[src/rtl/led_pattern_pkg.sv]
// Shared definitions for the LED pattern generator: mode codes, direction
// constants and the per-mode seed value loaded on reset and on mode change.
package led_pattern_pkg;

  typedef enum logic [1:0] {
    MODE_JOHNSON = 2'd0,
    MODE_RING    = 2'd1,
    MODE_BOUNCE  = 2'd2,
    MODE_COUNT   = 2'd3
  } mode_t;

  // Direction encoding shared by the dir input and the internal bounce state.
  localparam logic DIR_LEFT  = 1'b0;
  localparam logic DIR_RIGHT = 1'b1;

  // The seed is returned at a fixed maximum width; callers size-cast it down.
  localparam int SEED_W = 64;

  // Starting pattern for a mode: one-hot bit 0 for the rotating patterns,
  // all-zero for the Johnson counter and the binary counter.
  function automatic logic [SEED_W-1:0] seed(input mode_t mode, input int width);
    logic [SEED_W-1:0] s;
    s = '0;
    if ((width >= 1) && ((mode == MODE_RING) || (mode == MODE_BOUNCE))) begin
      s = SEED_W'(1);
    end
    return s;
  endfunction

endpackage

[src/rtl/led_pattern_gen_tick_prescaler.sv]
// Step-rate prescaler: divides CLK by max(DIV >> speed, 1) and raises adv in
// the cycle whose edge should advance the pattern.
import led_pattern_pkg::*;

module tick_prescaler #(
  parameter int DIV   = 25_000_000,
  parameter int DIV_W = $clog2(DIV + 1)
) (
  input  logic       CLK,
  input  logic       rst,
  input  logic       en,
  input  logic       clr,
  input  logic [2:0] speed,
  output logic       adv
);

  localparam logic [DIV_W-1:0] DIV_V = DIV_W'(DIV);
  localparam logic [DIV_W-1:0] ONE   = DIV_W'(1);

  logic [DIV_W-1:0] count;
  logic [DIV_W-1:0] shifted;
  logic [DIV_W-1:0] period;
  logic             at_end;

  // Current period, clamped to one cycle when the shift empties DIV.
  // NOTE: every always_comb output gets a default on every path so no latch is inferred.
  always_comb begin
    shifted = DIV_V >> speed;
    period  = (shifted == '0) ? ONE : shifted;
  end

  // Using >= rather than == means a mid-period speed-up fires on the next
  // edge instead of wrapping the whole counter range.
  assign at_end = (count >= (period - ONE));
  assign adv    = en && !clr && at_end;

  // Period counter; a mode change restarts it so the first advance of the new
  // mode lands a full period later. Pause simply holds it.
  // NOTE: sequential state uses non-blocking assignments only, so every register samples pre-edge values.
  always_ff @(posedge CLK) begin
    if (!rst) begin
      count <= '0;
    end else if (clr) begin
      count <= '0;
    end else if (en) begin
      count <= at_end ? '0 : (count + ONE);
    end
  end

endmodule

[src/rtl/led_pattern_gen.sv]
// LED pattern generator: steps a Johnson, ring, bounce or binary-count pattern
// across a WIDTH-bit LED bank at a programmable rate, with pause and
// single-step control. WIDTH must be at least 2 and DIV at least 1.
import led_pattern_pkg::*;

module led_pattern_gen #(
  parameter int WIDTH = 18,
  parameter int DIV   = 25_000_000,
  parameter int DIV_W = $clog2(DIV + 1)
) (
  input  logic             CLK,
  input  logic             rst,
  input  logic             en,
  input  logic             step,
  input  logic [1:0]       mode,
  input  logic             dir,
  input  logic [2:0]       speed,
  output logic [WIDTH-1:0] pattern,
  output logic             tick
);

  mode_t            mode_q;
  mode_t            mode_in;
  logic             bounce_dir;
  logic             mode_chg;
  logic             adv;
  logic             do_step;
  logic [WIDTH-1:0] seed_val;
  logic [WIDTH-1:0] next_pattern;
  logic             next_bounce_dir;
  logic [WIDTH-1:0] shl;
  logic [WIDTH-1:0] shr;

  assign mode_in  = mode_t'(mode);
  assign mode_chg = (mode_in != mode_q);
  assign seed_val = WIDTH'(seed(mode_in, WIDTH));
  // A manual step only counts while paused; while running it is ignored.
  assign do_step  = step && !en;

  tick_prescaler #(
    .DIV   (DIV),
    .DIV_W (DIV_W)
  ) u_prescaler (
    .CLK   (CLK),
    .rst   (rst),
    .en    (en),
    .clr   (mode_chg),
    .speed (speed),
    .adv   (adv)
  );

  // Next pattern value for the registered mode; dir is sampled here at every
  // advance, so flipping it mid-sequence continues from the current value.
  always_comb begin
    next_pattern    = pattern;
    next_bounce_dir = bounce_dir;
    shl             = {pattern[WIDTH-2:0], 1'b0};
    shr             = {1'b0, pattern[WIDTH-1:1]};
    unique case (mode_q)
      MODE_JOHNSON: begin
        if (dir == DIR_LEFT) next_pattern = {pattern[WIDTH-2:0], ~pattern[WIDTH-1]};
        else                 next_pattern = {~pattern[0], pattern[WIDTH-1:1]};
      end
      MODE_RING: begin
        if (dir == DIR_LEFT) next_pattern = {pattern[WIDTH-2:0], pattern[WIDTH-1]};
        else                 next_pattern = {pattern[0], pattern[WIDTH-1:1]};
      end
      MODE_BOUNCE: begin
        // Direction flips on the step that lands on an end bit, so the ends
        // are shown once per sweep (sequence length 2W-2).
        if (bounce_dir == DIR_LEFT) begin
          next_pattern    = shl;
          next_bounce_dir = shl[WIDTH-1] ? DIR_RIGHT : DIR_LEFT;
        end else begin
          next_pattern    = shr;
          next_bounce_dir = shr[0] ? DIR_LEFT : DIR_RIGHT;
        end
      end
      MODE_COUNT: begin
        if (dir == DIR_LEFT) next_pattern = pattern + WIDTH'(1);
        else                 next_pattern = pattern - WIDTH'(1);
      end
      default: next_pattern = pattern;
    endcase
  end

  // Pattern, tick and mode tracking. Priority: reset, then mode change, then
  // an advance from the prescaler or a paused single step.
  always_ff @(posedge CLK) begin
    if (!rst) begin
      pattern    <= seed_val;
      tick       <= 1'b0;
      bounce_dir <= DIR_LEFT;
      mode_q     <= mode_in;
    end else if (mode_chg) begin
      pattern    <= seed_val;
      tick       <= 1'b0;
      bounce_dir <= DIR_LEFT;
      mode_q     <= mode_in;
    end else if (adv || do_step) begin
      pattern    <= next_pattern;
      tick       <= 1'b1;
      bounce_dir <= next_bounce_dir;
    end else begin
      tick       <= 1'b0;
    end
  end

endmodule

[config.mk]
export PLATFORM = asap7
export DESIGN_NAME = led_pattern_gen
export DESIGN_NICKNAME = d
export VERILOG_FILES = /design/src/rtl/led_pattern_pkg.sv /design/src/rtl/led_pattern_gen_tick_prescaler.sv /design/src/rtl/led_pattern_gen.sv
export SDC_FILE = /design/constraint.sdc
export NUM_CORES = 1
export LEC_CHECK = 0
export BUFFER_PORTS_ARGS = -buffer_cell BUFx2_ASAP7_75t_R
export CAP_MARGIN = 40
export CORE_UTILIZATION = 67
export CORNER = TC
export CTS_CLUSTER_SIZE = 14
export DETAILED_ROUTE_END_ITERATION = 10
export PLACE_DENSITY = 0.89
export REMOVE_ABC_BUFFERS = 1
export SETUP_SLACK_MARGIN = 50.0
export SLEW_MARGIN = 20
export SYNTH_ARGS = -nofsm -noshare
export SYNTH_HDL_FRONTEND = slang
export SYNTH_SLANG_ARGS = --single-unit
[constraint.sdc]
# times in ps, capacitances in fF
create_clock -name CLK -period 671 [get_ports CLK]
set_clock_uncertainty 20 [all_clocks]
set_input_delay 100.65 -clock CLK [delete_from_list [all_inputs] [get_ports CLK]]
set_output_delay 100.65 -clock CLK [all_outputs]
set_load 1 [all_outputs]
==> results of run 1 <==
## power breakdown
| group | internal [mW] | total, mW | switching [mW] |
|---|---|---|---|
| Combinational | 0.0219 | 0.0442 | 0.0223 |
| Clock | 0.0172 | 0.0460 | 0.0287 |
| Sequential | 0.0829 | 0.0849 | 0.00195 |
## registers in the layout, summed over array words and instances (netlist names)
| register | flops |
|---|---|
| u_prescaler.count | 25 |
| pattern | 18 |
| mode_q | 2 |
| bounce_dir | 1 |
| tick | 1 |
## kinds of logic (layout without fill, tap and decap cells)
kind of cell,count (synthesis),count (layout)
AND/OR/NAND/NOR,195,195
adder cells (fa/ha/maj),2,2
XOR/XNOR,43,43
AO/OA/AOI/OAI,142,142
flip-flops,47,47
buffers and inverters,96,82
## Yosys cell counts
cell      count
AND2x2       16
AND3x1       28
AND3x2        1
AND4x1       22
AND5x1        5
AO211x2       2
AO21x1       26
AO221x1       2
AO222x2      15
AO22x1        3
AO31x2        2
AO32x1       22
AOI211x1      3
AOI21x1       3
AOI221x1      1
AOI22x1       3
BUFx2        47
BUFx3         5
DFFHQNx1     47
FAx1          1
INVx1        43
INVx2         1
MAJx2         1
NAND2x1      32
NAND3x1       4
NOR2x1       15
NOR3x1        3
OA211x2      14
OA21x2       22
OA22x2        1
OA33x2        2
OAI21x1      18
OAI22x1       3
OR2x2        13
OR3x1        30
OR4x1        17
OR5x1         9
XNOR2x2      27
XOR2x2       16
## cell usage in the layout (no fill, tap or decap), types with 9 or more instances in the layout
cell type	netlist	layout
INVx1	43	43
NOR2x1	15	15
AO32x1	22	22
OR3x1	30	30
AND3x1	28	28
XNOR2x2	27	27
OAI21x1	18	18
OA21x2	22	22
OA211x2	14	14
DFFHQNx1	47	47
NAND2x1	32	32
AO21x1	26	26
BUFx2	47	33
XOR2x2	16	16
AND4x1	22	22
AND2x2	16	16
OR5x1	9	9
AO222x2	15	15
OR4x1	17	17
OR2x2	13	13
## layout make-up
class,count,area share
clock buffers,7,0.01072
clock inverters,1,0.001141
inverters,44,0.03034
multi-input cells,382,0.6767
flip-flops and latches,47,0.2145
well taps,70,0.03194
repair buffers,30,0.03468
## worst max-delay path by stage
| stage | endpoint | slack (ps) | depth (start not counted) |
|---|---|---|---|
| 2_1_floorplan | u_prescaler.count[22] | 201 | 8 |
| 3_3_place_gp | u_prescaler.count[21] | 113 | 9 |
| 3_5_place_dp | u_prescaler.count[8] | 101 | 9 |
| 4_1_cts | u_prescaler.count[9] | 164 | 9 |
| 5_1_grt | u_prescaler.count[9] | 149 | 9 |
| 6_report | u_prescaler.count[21] | 154 | 9 |
## worst max-delay path: cells and delay by family
kind            cells  cell delay (ps)
compound gates      2              134
buf+inv             1               52
simple gates        6              236
## metrics by stage
step	std cells	utilization	total power, mW
floorplan	473	-	0.1230
global placement	573	0.6952	0.1316
finish	581	0.7035	0.1750
CTS	581	0.7035	0.1749
global route	581	0.7035	0.1794
detailed placement	573	0.6952	0.1324
## metal layers
layer,part of all wire,up-vias,GRT usage
M2,0.38,2714,0.2612
M3,0.50,369,0.2230
M5,0.018,0,0.01684
M6,0,0,0
M1,-,1907,-
M7,0,-,0
M4,0.11,30,0.02365
==> metrics.txt, run 1 <==
reg2reg setup slack roughly 170 ps; fraction of layout cells with a size suffix above 1 0.3346; min-delay src mode[1]; Min-Delay Path Class input pin to flop; fin crit period about 520 ps; DP Wirelength a little under 900 um; # H-tree levels 2; cell taking the most area after synthesis DFFHQNx1; Worst Hold Slack slightly below 20 ps; multi-input logic area 43.24 um^2; drt pass-1 iters 4; Final period util 0.7712; CP startpoint speed[1]; post-synthesis compound-gate area fraction 0.2781; Fill cells 462; reg2reg end u_prescaler.count[22]; Rows 35; Syn Area/Cell around 0.12 um^2; adder-cell area share of the yosys netlist 0.005344; Pleak about 56 nW; post_cts resized 0; wire length on M4 roughly 140 um; die width roughly 12 um; clock tree buffer depth 2; unrepaired setup endpoints after global routing false; vias in the first global route about 4400; Setup WS pre-CTS just over 100 ps; Worst VDD drop approximately 1100 uV; measured slew at the worst slew-check pin 176.9 ps; Clk pin slew, worst setup/hold paths between 40 and 50 ps; XOR/XNOR Fraction of Synth Area 0.1099; Num CTS Buffers 5; pwr/cell area 2739 nW/um^2; final net count ~520; # DRC 0; max incr delay on CP between 90 and 100 ps; synth warn 1; largest family of logic cells by synthesized area simple AND/OR/NAND/NOR gates; Boundary Pins 29; Slew headroom 0.4473; CTS tree built; Root Driver BUFx2; Worst Hold Endpoint mode_q[1]; final instance area 63.90 um^2; via count approximately 5000; n_diodes 0; Vias per Instance 8.640; M3 wire len approximately 600 um; grt total ovfl 0; Routed WL approximately 1.2 mm; first-pass GRT wire length approximately 2 mm; Yosys cell types 39; Pins Over Slew Limit 0; wire per inst between 2 and 2.5 um; die area roughly 140 um^2; hold path cells 1; # hold bufs at CTS 0; Sink Count 47; status complete, no violations; largest net degree at the start of global routing between 40 and 50; RR Startpoint u_prescaler.count[0]; Hold Vio Cnt, Final 0; Register-to-Register Path Depth 8; M2 WL 466 um; setup TNS 0 ps; total track usage 0.1088; worst path arrival time approximately 540 ps; Area contributors post-synth DFFHQNx1 22%, XNOR2x2 6.9%, BUFx2 5.5%, NAND2x1 4.5%, AO222x2 4.2%; endpoints failing setup 0; Die Ht between 10 and 15 um; Worst Setup Slack, final 153.6 ps; Antenna Nets Post-Route 0; Worst-Skew Late Latency ~59 ps; simple-gate portion of the synthesized area 0.2958; Synth top area share 0.2184; Mapped Cells between 500 and 600; WS Path Type input pin to flop; core area just over 90 um^2; register area share after synthesis 0.2184; f_max roughly 1900 MHz; Setup Fix Bufs, Post-CTS 0; dpl cell area between 60 and 70 um^2; Crit-path slowest cell AO21x1; I/O Buffers 28; P&R area growth vs syn 1.836%; Worst Path Required roughly 690 ps; maxcap violations 0; cell chain of the critical path BUFx2 -> NOR2x1 -> AND4x1 -> OR3x1 -> OA211x2 -> OR3x1 -> NOR3x1 -> AO21x1 -> AND4x1; DR iter-0 viols 224; placer congestion estimate approximately 0.55; Critical Path End Type flop; Startpoint Class input pin; sequential standard cell area between 10 and 15 um^2; CP max FO 25; Synth Cell Area between 60 and 70 um^2; Synth Register Bits 47; Initial Util 0.6909
No activity file was read; power rests on OpenSTA's default activity.
==> run 2: changes to the inputs <==
--- a/config.mk
+++ b/config.mk
@@ -7,11 +7,11 @@
 export LEC_CHECK = 0
 export BUFFER_PORTS_ARGS = -buffer_cell BUFx2_ASAP7_75t_R
 export CAP_MARGIN = 40
-export CORE_UTILIZATION = 67
+export CORE_UTILIZATION = 56
 export CORNER = TC
 export CTS_CLUSTER_SIZE = 14
 export DETAILED_ROUTE_END_ITERATION = 10
-export PLACE_DENSITY = 0.89
+export PLACE_DENSITY = 0.79
 export REMOVE_ABC_BUFFERS = 1
 export SETUP_SLACK_MARGIN = 50.0
 export SLEW_MARGIN = 20
==> constraint.sdc (replaced) <==
# times in ps, capacitances in fF
create_clock -name CLK -period 470 [get_ports CLK]
set_clock_uncertainty 20 [all_clocks]
set_input_delay 70.5 -clock CLK [delete_from_list [all_inputs] [get_ports CLK]]
set_output_delay 70.5 -clock CLK [all_outputs]
set_load 1 [all_outputs]
==> run 2 against run 1 <==
Net effect:
- critical path depth decreased by 1
- non-clock buffer count grew 41
- final area up 6.5%
- via count rose by 5.4%
- clock power up 77%
- sequential power increased by 41%
- sequential share of layout area down 1.3 points
- power increased by 55%
- die area rose by 16%
- worst hold slack worse by 12 ps
- first-iteration DRC count fell by 27%
- wire length is 7.7% higher
==> metrics.txt, run 2 (synthesis gave the netlist of run 1 again) <==
status complete, no violations (unchanged); P&R area growth vs syn 8.504% (was 1.836%); cell chain of the critical path OR3x1 -> OR5x1 -> OR5x2 -> OR4x1 -> OR4x1 -> OR3x1 -> XOR2x2 -> AND3x2 (was BUFx2 -> NOR2x1 -> AND4x1 -> OR3x1 -> OA211x2 -> OR3x1 -> NOR3x1 -> AO21x1 -> AND4x1); unrepaired setup endpoints after global routing true (was false); maxcap violations 0 (unchanged); endpoints failing setup 0 (unchanged); final std cells w/o fill 628 (was 581); Worst Setup Slack, final 53.23 ps (was 153.6 ps); Logic pwr share 0.260 (was 0.253); fin util 0.6302 (was 0.7035); first-pass GRT wire length 2.131 mm (was 1.995 mm); min-delay src mode[1] (unchanged); Vias per Instance 8.425 (was 8.640); final instance area 68.09 um^2 (was 63.90 um^2); Worst Path Required 498 ps (was 692 ps); biggest registers after layout u_prescaler.count (25), pattern (18), mode_q (2) (unchanged); Root Driver BUFx2 (unchanged); Worst Hold Slack 7.328 ps (was 19.72 ps); worst path arrival time 445 ps (was 539 ps); largest net degree at the start of global routing 21 (was 49); clock tree buffer depth 2 (unchanged); placer congestion estimate 0.5623 (was 0.5467); CTS tree built (unchanged); Worst-Skew Late Latency 59 ps (about the same); Pleak 63.49 nW (was 55.97 nW); DP Wirelength 946.2 um (was 866.4 um); Worst VDD drop 1742 uV (was 1111 uV); max incr delay on CP 62 ps (was 92 ps); largest register by flop count u_prescaler.count (unchanged); drt pass-1 iters 4 (unchanged); Pins Over Slew Limit 0 (unchanged); Slew headroom 0.6093 (was 0.4473); vias in the first global route 4466 (was 4366); die area 158.4 um^2 (was 136.4 um^2); Clk pin slew, worst setup/hold paths 47 ps (about the same); Antenna Nets Post-Route 0 (unchanged); P_sw 0.07803 mW (was 0.05296 mW); sequential share of power 0.441 (was 0.485); Critical Path End Type flop (unchanged); via count 5291 (was 5020); total track usage 0.09815 (was 0.1088); I/O Buffers 28 (unchanged); Worst Hold Endpoint mode_q[1] (unchanged); Register-to-Register Path Depth 8 (unchanged); Boundary Pins 29 (unchanged); fraction of layout cells with a size suffix above 1 0.3913 (was 0.3346); dpl cell area 65.62 um^2 (was 63.15 um^2); Num CTS Buffers 5 (unchanged); internal power 0.1939 mW (was 0.1220 mW); reg2reg end u_prescaler.count[22] (unchanged); fin crit period between 400 and 500 ps; max reg flops 25 (unchanged); WS Path Type flop to flop (was input pin to flop); grt total ovfl 0 (unchanged); core area 108.0 um^2 (was 90.83 um^2); setup TNS 0 ps (unchanged); Startpoint Class flop (was input pin); hold path cells 2 (was 1); Critical path buffers and inverters 0 (was 1); final net count 562 (was 521); Setup WS pre-CTS 13.20 ps (was 101.4 ps); wire per inst 2.127 um (was 2.136 um); Initial Util 0.5808 (was 0.6909); Net Sw Frac 0.2869 (was 0.3026); measured slew at the worst slew-check pin 125.0 ps (was 176.9 ps); Pwr Total 0.2720 mW (was 0.1750 mW); Crit-path slowest cell DFFHQNx1 (was AO21x1); delay-heaviest family, CP simple AND/OR/NAND/NOR gates (unchanged); DR iter-0 viols 164 (was 224); die width 12.59 um (was 11.68 um); Clk pwr share 0.299 (was 0.263); RR Startpoint u_prescaler.count[1] (was u_prescaler.count[0]); n_diodes 0 (unchanged); Placed Cells 604 (was 573); Final period util 0.8867; f_max approximately 2400 MHz; pwr/cell area 3994 nW/um^2 (was 2739 nW/um^2); # DRC 0 (unchanged); Die Ht 12.59 um (was 11.68 um); Min-Delay Path Class input pin to flop (unchanged); commonest non-fill, non-tap cell in the layout DFFHQNx1 (unchanged); most frequent cells in the layout 46 x DFFHQNx1, 41 x INVx1, 39 x BUFx3 (was 47 x DFFHQNx1, 43 x INVx1, 33 x BUFx2); Rows 38 (was 35); Hold Vio Cnt, Final 0 (unchanged); # H-tree levels 2 (unchanged); CP max FO 3 (was 25); Fill cells 579 (was 462); Routed WL 1.336 mm (was 1.241 mm); reg2reg setup slack 53 ps (was 169 ps); Sink Count 47 (unchanged)
[run 2: area by class of cell]
cell class / instances / area, um^2 / share of cell area
inverter: 44 / 1.968 / 0.02891
sequential: 47 / 13.72 / 0.2015
timing repair buffer: 71 / 5.890 / 0.08651
tap: 76 / 2.216 / 0.03255
multi-input combinational: 382 / 43.26 / 0.6353
clock buffer: 8 / 1.035 / 0.01520
[run 2: repair_timing]
item                                    in CTS  in global routing
hold buffers                                 2                  0
gates resized for setup                      3                  1
setup buffers                                5                  9
hold endpoints to repair                     2                  0
pin swaps                                    3                  9
endpoints found under the setup margin       3                 22
[run 2: power by group through the flow]
stage | clock, mW | sequential, mW | combinational (mW)
6_report | 0.0813 | 0.120 | 0.0707
5_1_grt | 0.0842 | 0.120 | 0.0735
4_1_cts | 0.0808 | 0.120 | 0.0687
3_5_place_dp | 0 | 0.125 | 0.0679
3_3_place_gp | 0 | 0.125 | 0.0671
2_1_floorplan | 0 | 0.126 | 0.0494
[run 2: worst max path at each step]
stage / from / end / slack [ps] / cells past startpoint
finish: u_prescaler.count[1] / u_prescaler.count[22] / 53 / 8
global route: u_prescaler.count[1] / u_prescaler.count[22] / 47 / 8
CTS: u_prescaler.count[0] / u_prescaler.count[22] / 46 / 8
detailed placement: en / u_prescaler.count[22] / 13 / 9
global placement: en / u_prescaler.count[22] / 16 / 9
floorplan: u_prescaler.count[4] / u_prescaler.count[22] / 2 / 8
[run 2: routing by layer]
metal / wire length, um / up-vias / global-route usage
M4: 163 / 21 / 0.02022
M2: 514 / 2879 / 0.2535
M7: 0 / - / 0
M3: 641 / 402 / 0.1890
M6: 0 / 0 / 0
M1: - / 1989 / -
M5: 17 / 0 / 0.01374
[run 2: worst reg2reg max path: stages (launching register included)]
cell      delay (ps)
DFFHQNx1          62
OR3x1             32
OR5x1             42
OR5x2             60
OR4x1             49
OR4x1             47
OR3x1             33
XOR2x2            34
AND3x2            27
==> run 3: changes to the inputs <==
--- a/config.mk
+++ b/config.mk
@@ -5,7 +5,7 @@
 export SDC_FILE = /design/constraint.sdc
 export NUM_CORES = 1
 export LEC_CHECK = 0
-export BUFFER_PORTS_ARGS = -buffer_cell BUFx2_ASAP7_75t_R
+export BUFFER_PORTS_ARGS = -buffer_cell BUFx3_ASAP7_75t_R
 export CAP_MARGIN = 40
 export CORE_UTILIZATION = 56
 export CORNER = TC
==> run 3 against run 2 <==
Net effect:
- worst hold slack worse by 2.4 ps
- die area stayed put
- cell count decreased by 1.4%
- via count is 4.1% lower
- register-to-register slack hardly changed
- first-iteration DRC count fell by 26%
- setup slack better by 0.49 ps
- non-clock buffer count is 9 lower
- maximum frequency up 0.12%
- sequential power hardly changed
- count of clock-buffer cells in the layout stayed put
- final area shrank 0.15%
- largest cell class unchanged
- largest power group unchanged
==> metrics.txt, run 3 (synthesis gave the netlist of run 1 again) <==
Most common cell on crit path OA21x2; I/O Buffers 28 (unchanged); measured slew at the worst slew-check pin 119.1 ps (was 125.0 ps); Placed Cells 603 (was 604); reg2reg setup slack 54 ps (was 53 ps); WS Path Type flop to flop (unchanged); Rows 38 (unchanged); Root Driver BUFx2 (unchanged); P&R area growth vs syn 8.342% (was 8.504%); max incr delay on CP 65 ps (was 62 ps); drt pass-1 iters 4 (unchanged); fin crit period 416.3 ps (was 416.8 ps); total track usage 0.09761 (was 0.09815); CP max FO 4 (was 3); Num CTS Buffers 5 (unchanged); biggest registers after layout u_prescaler.count (25), pattern (18), mode_q (2) (unchanged); placer congestion estimate 0.5930 (was 0.5623); Final period util 0.8857 (was 0.8867); core area 108.0 um^2 (unchanged); most frequent cells in the layout 60 x BUFx3, 46 x DFFHQNx1, 42 x INVx1 (was 46 x DFFHQNx1, 41 x INVx1, 39 x BUFx3); Routed WL 1.293 mm (was 1.336 mm); first-pass GRT wire length 2.135 mm (was 2.131 mm); grt total ovfl 0 (unchanged); Register-to-Register Path Depth 10 (was 8); largest net degree at the start of global routing 49 (was 21); Boundary Pins 29 (unchanged); cell chain of the critical path INVx2 -> FAx1 -> OR4x1 -> OR5x1 -> AOI221x1 -> OA21x2 -> OA21x2 -> XNOR2x2 -> AO222x2 -> AO32x1 (was OR3x1 -> OR5x1 -> OR5x2 -> OR4x1 -> OR4x1 -> OR3x1 -> XOR2x2 -> AND3x2); status complete, no violations (unchanged); Min-Delay Path Class input pin to flop (unchanged); endpoints failing setup 0 (unchanged); Hold Vio Cnt, Final 0 (unchanged); via count 5073 (was 5291); Vias per Instance 8.195 (was 8.425); CTS tree built (unchanged); final std cells w/o fill 619 (was 628); Pleak 63.93 nW (was 63.49 nW); Worst-Skew Late Latency 60 ps (was 59 ps); maxcap violations 0 (unchanged); Worst VDD drop 2138 uV (was 1742 uV); Worst Hold Endpoint mode_q[1] (unchanged); fin util 0.6293 (was 0.6302); pwr/cell area 4305 nW/um^2 (was 3994 nW/um^2); Slew headroom 0.6279 (was 0.6093); Worst Path Required 513 ps (was 498 ps); Critical Path End Type flop (unchanged); reg2reg end pattern[16] (was u_prescaler.count[22]); Clk pin slew, worst setup/hold paths 48 ps (was 47 ps); Pwr Total 0.2927 mW (was 0.2720 mW); Initial Util 0.5808 (unchanged); die width 12.59 um (unchanged); worst path arrival time 459 ps (was 445 ps); f_max 2402 MHz (was 2399 MHz); Pins Over Slew Limit 0 (unchanged); unrepaired setup endpoints after global routing true (unchanged); wire per inst 2.089 um (was 2.127 um); die area 158.4 um^2 (unchanged); commonest non-fill, non-tap cell in the layout BUFx3 (was DFFHQNx1); Die Ht 12.59 um (unchanged); largest register by flop count u_prescaler.count (unchanged); vias in the first global route 4497 (was 4466); # DRC 0 (unchanged); fraction of layout cells with a size suffix above 1 0.3794 (was 0.3913); final net count 553 (was 562); Antenna Nets Post-Route 0 (unchanged); min-delay src mode[1] (unchanged); clock tree buffer depth 2 (unchanged); # H-tree levels 2 (unchanged); n_diodes 0 (unchanged); DR iter-0 viols 122 (was 164); DP Wirelength 938.6 um (was 946.2 um); Sink Count 47 (unchanged); RR Startpoint pattern[0] (was u_prescaler.count[1]); Startpoint Class flop (unchanged); Worst Hold Slack 4.917 ps (was 7.328 ps); max reg flops 25 (unchanged); setup TNS 0 ps (unchanged); hold path cells 2 (unchanged); Crit-path slowest cell DFFHQNx1 (unchanged)
run 3: metrics by stage:
stage	setup slack, ps	instance area, um^2
finish	53.71	67.99
global route	44.44	67.99
CTS	50.28	67.55
detailed placement	9.212	65.83
global placement	14.83	65.83
floorplan	2.048	58.89
run 3: how the worst max path moves through the flow:
stage | from | endpoint | slack [ps]
floorplan | u_prescaler.count[4] | u_prescaler.count[22] | 2
global placement | speed[1] | pattern[11] | 15
detailed placement | speed[1] | pattern[9] | 9
CTS | pattern[0] | pattern[16] | 50
global route | pattern[0] | pattern[16] | 44
finish | pattern[0] | pattern[16] | 54
run 3: power breakdown:
part	leakage, nW	internal, mW	switching, mW
combinational	51.5	0.0349	0.0339
clock	2.08	0.0618	0.0421
sequential	10.4	0.118	0.00160
total	63.9	0.215	0.0776
run 3: timing repair:
| action | in CTS | in global routing |
|---|---|---|
| setup buffers | 1 | 5 |
| resized for setup | 3 | 0 |
| hold endpoints to repair | 2 | 0 |
| pin swaps | 3 | 2 |
| hold buffers | 2 | 0 |
| endpoints found under the setup margin | 19 | 9 |
run 3: final cells by class:
| cell class | instances | area [um^2] |
|---|---|---|
| fill | 559 | 40.05 |
| sequential | 47 | 13.72 |
| inverter | 44 | 1.954 |
| tap | 76 | 2.216 |
| clock buffer | 8 | 1.443 |
| timing repair buffer | 62 | 5.395 |
| multi-input combinational | 382 | 43.26 |
run 3: layer usage:
| layer | routed length [um] | vias to the layer above | track usage | part of all wire |
|---|---|---|---|---|
| M1 | - | 1972 | - | - |
| M2 | 514 | 2721 | 0.2532 | 0.40 |
| M3 | 612 | 345 | 0.1853 | 0.47 |
| M4 | 143 | 35 | 0.01923 | 0.11 |
| M5 | 23 | 0 | 0.01679 | 0.018 |
| M6 | 0 | 0 | 0 | 0 |
| M7 | 0 | - | 0 | 0 |
run 3: worst max-delay path: cells and delay by family (launching register included):
kind / cells / cell delay (ps)
and+or+nand+nor: 2 / 102
adders and majority gates: 1 / 27
buffers and inverters: 1 / 21
DFF: 1 / 65
xor gates and xnor gates: 1 / 35
AOI/OAI and AO/OA: 5 / 149
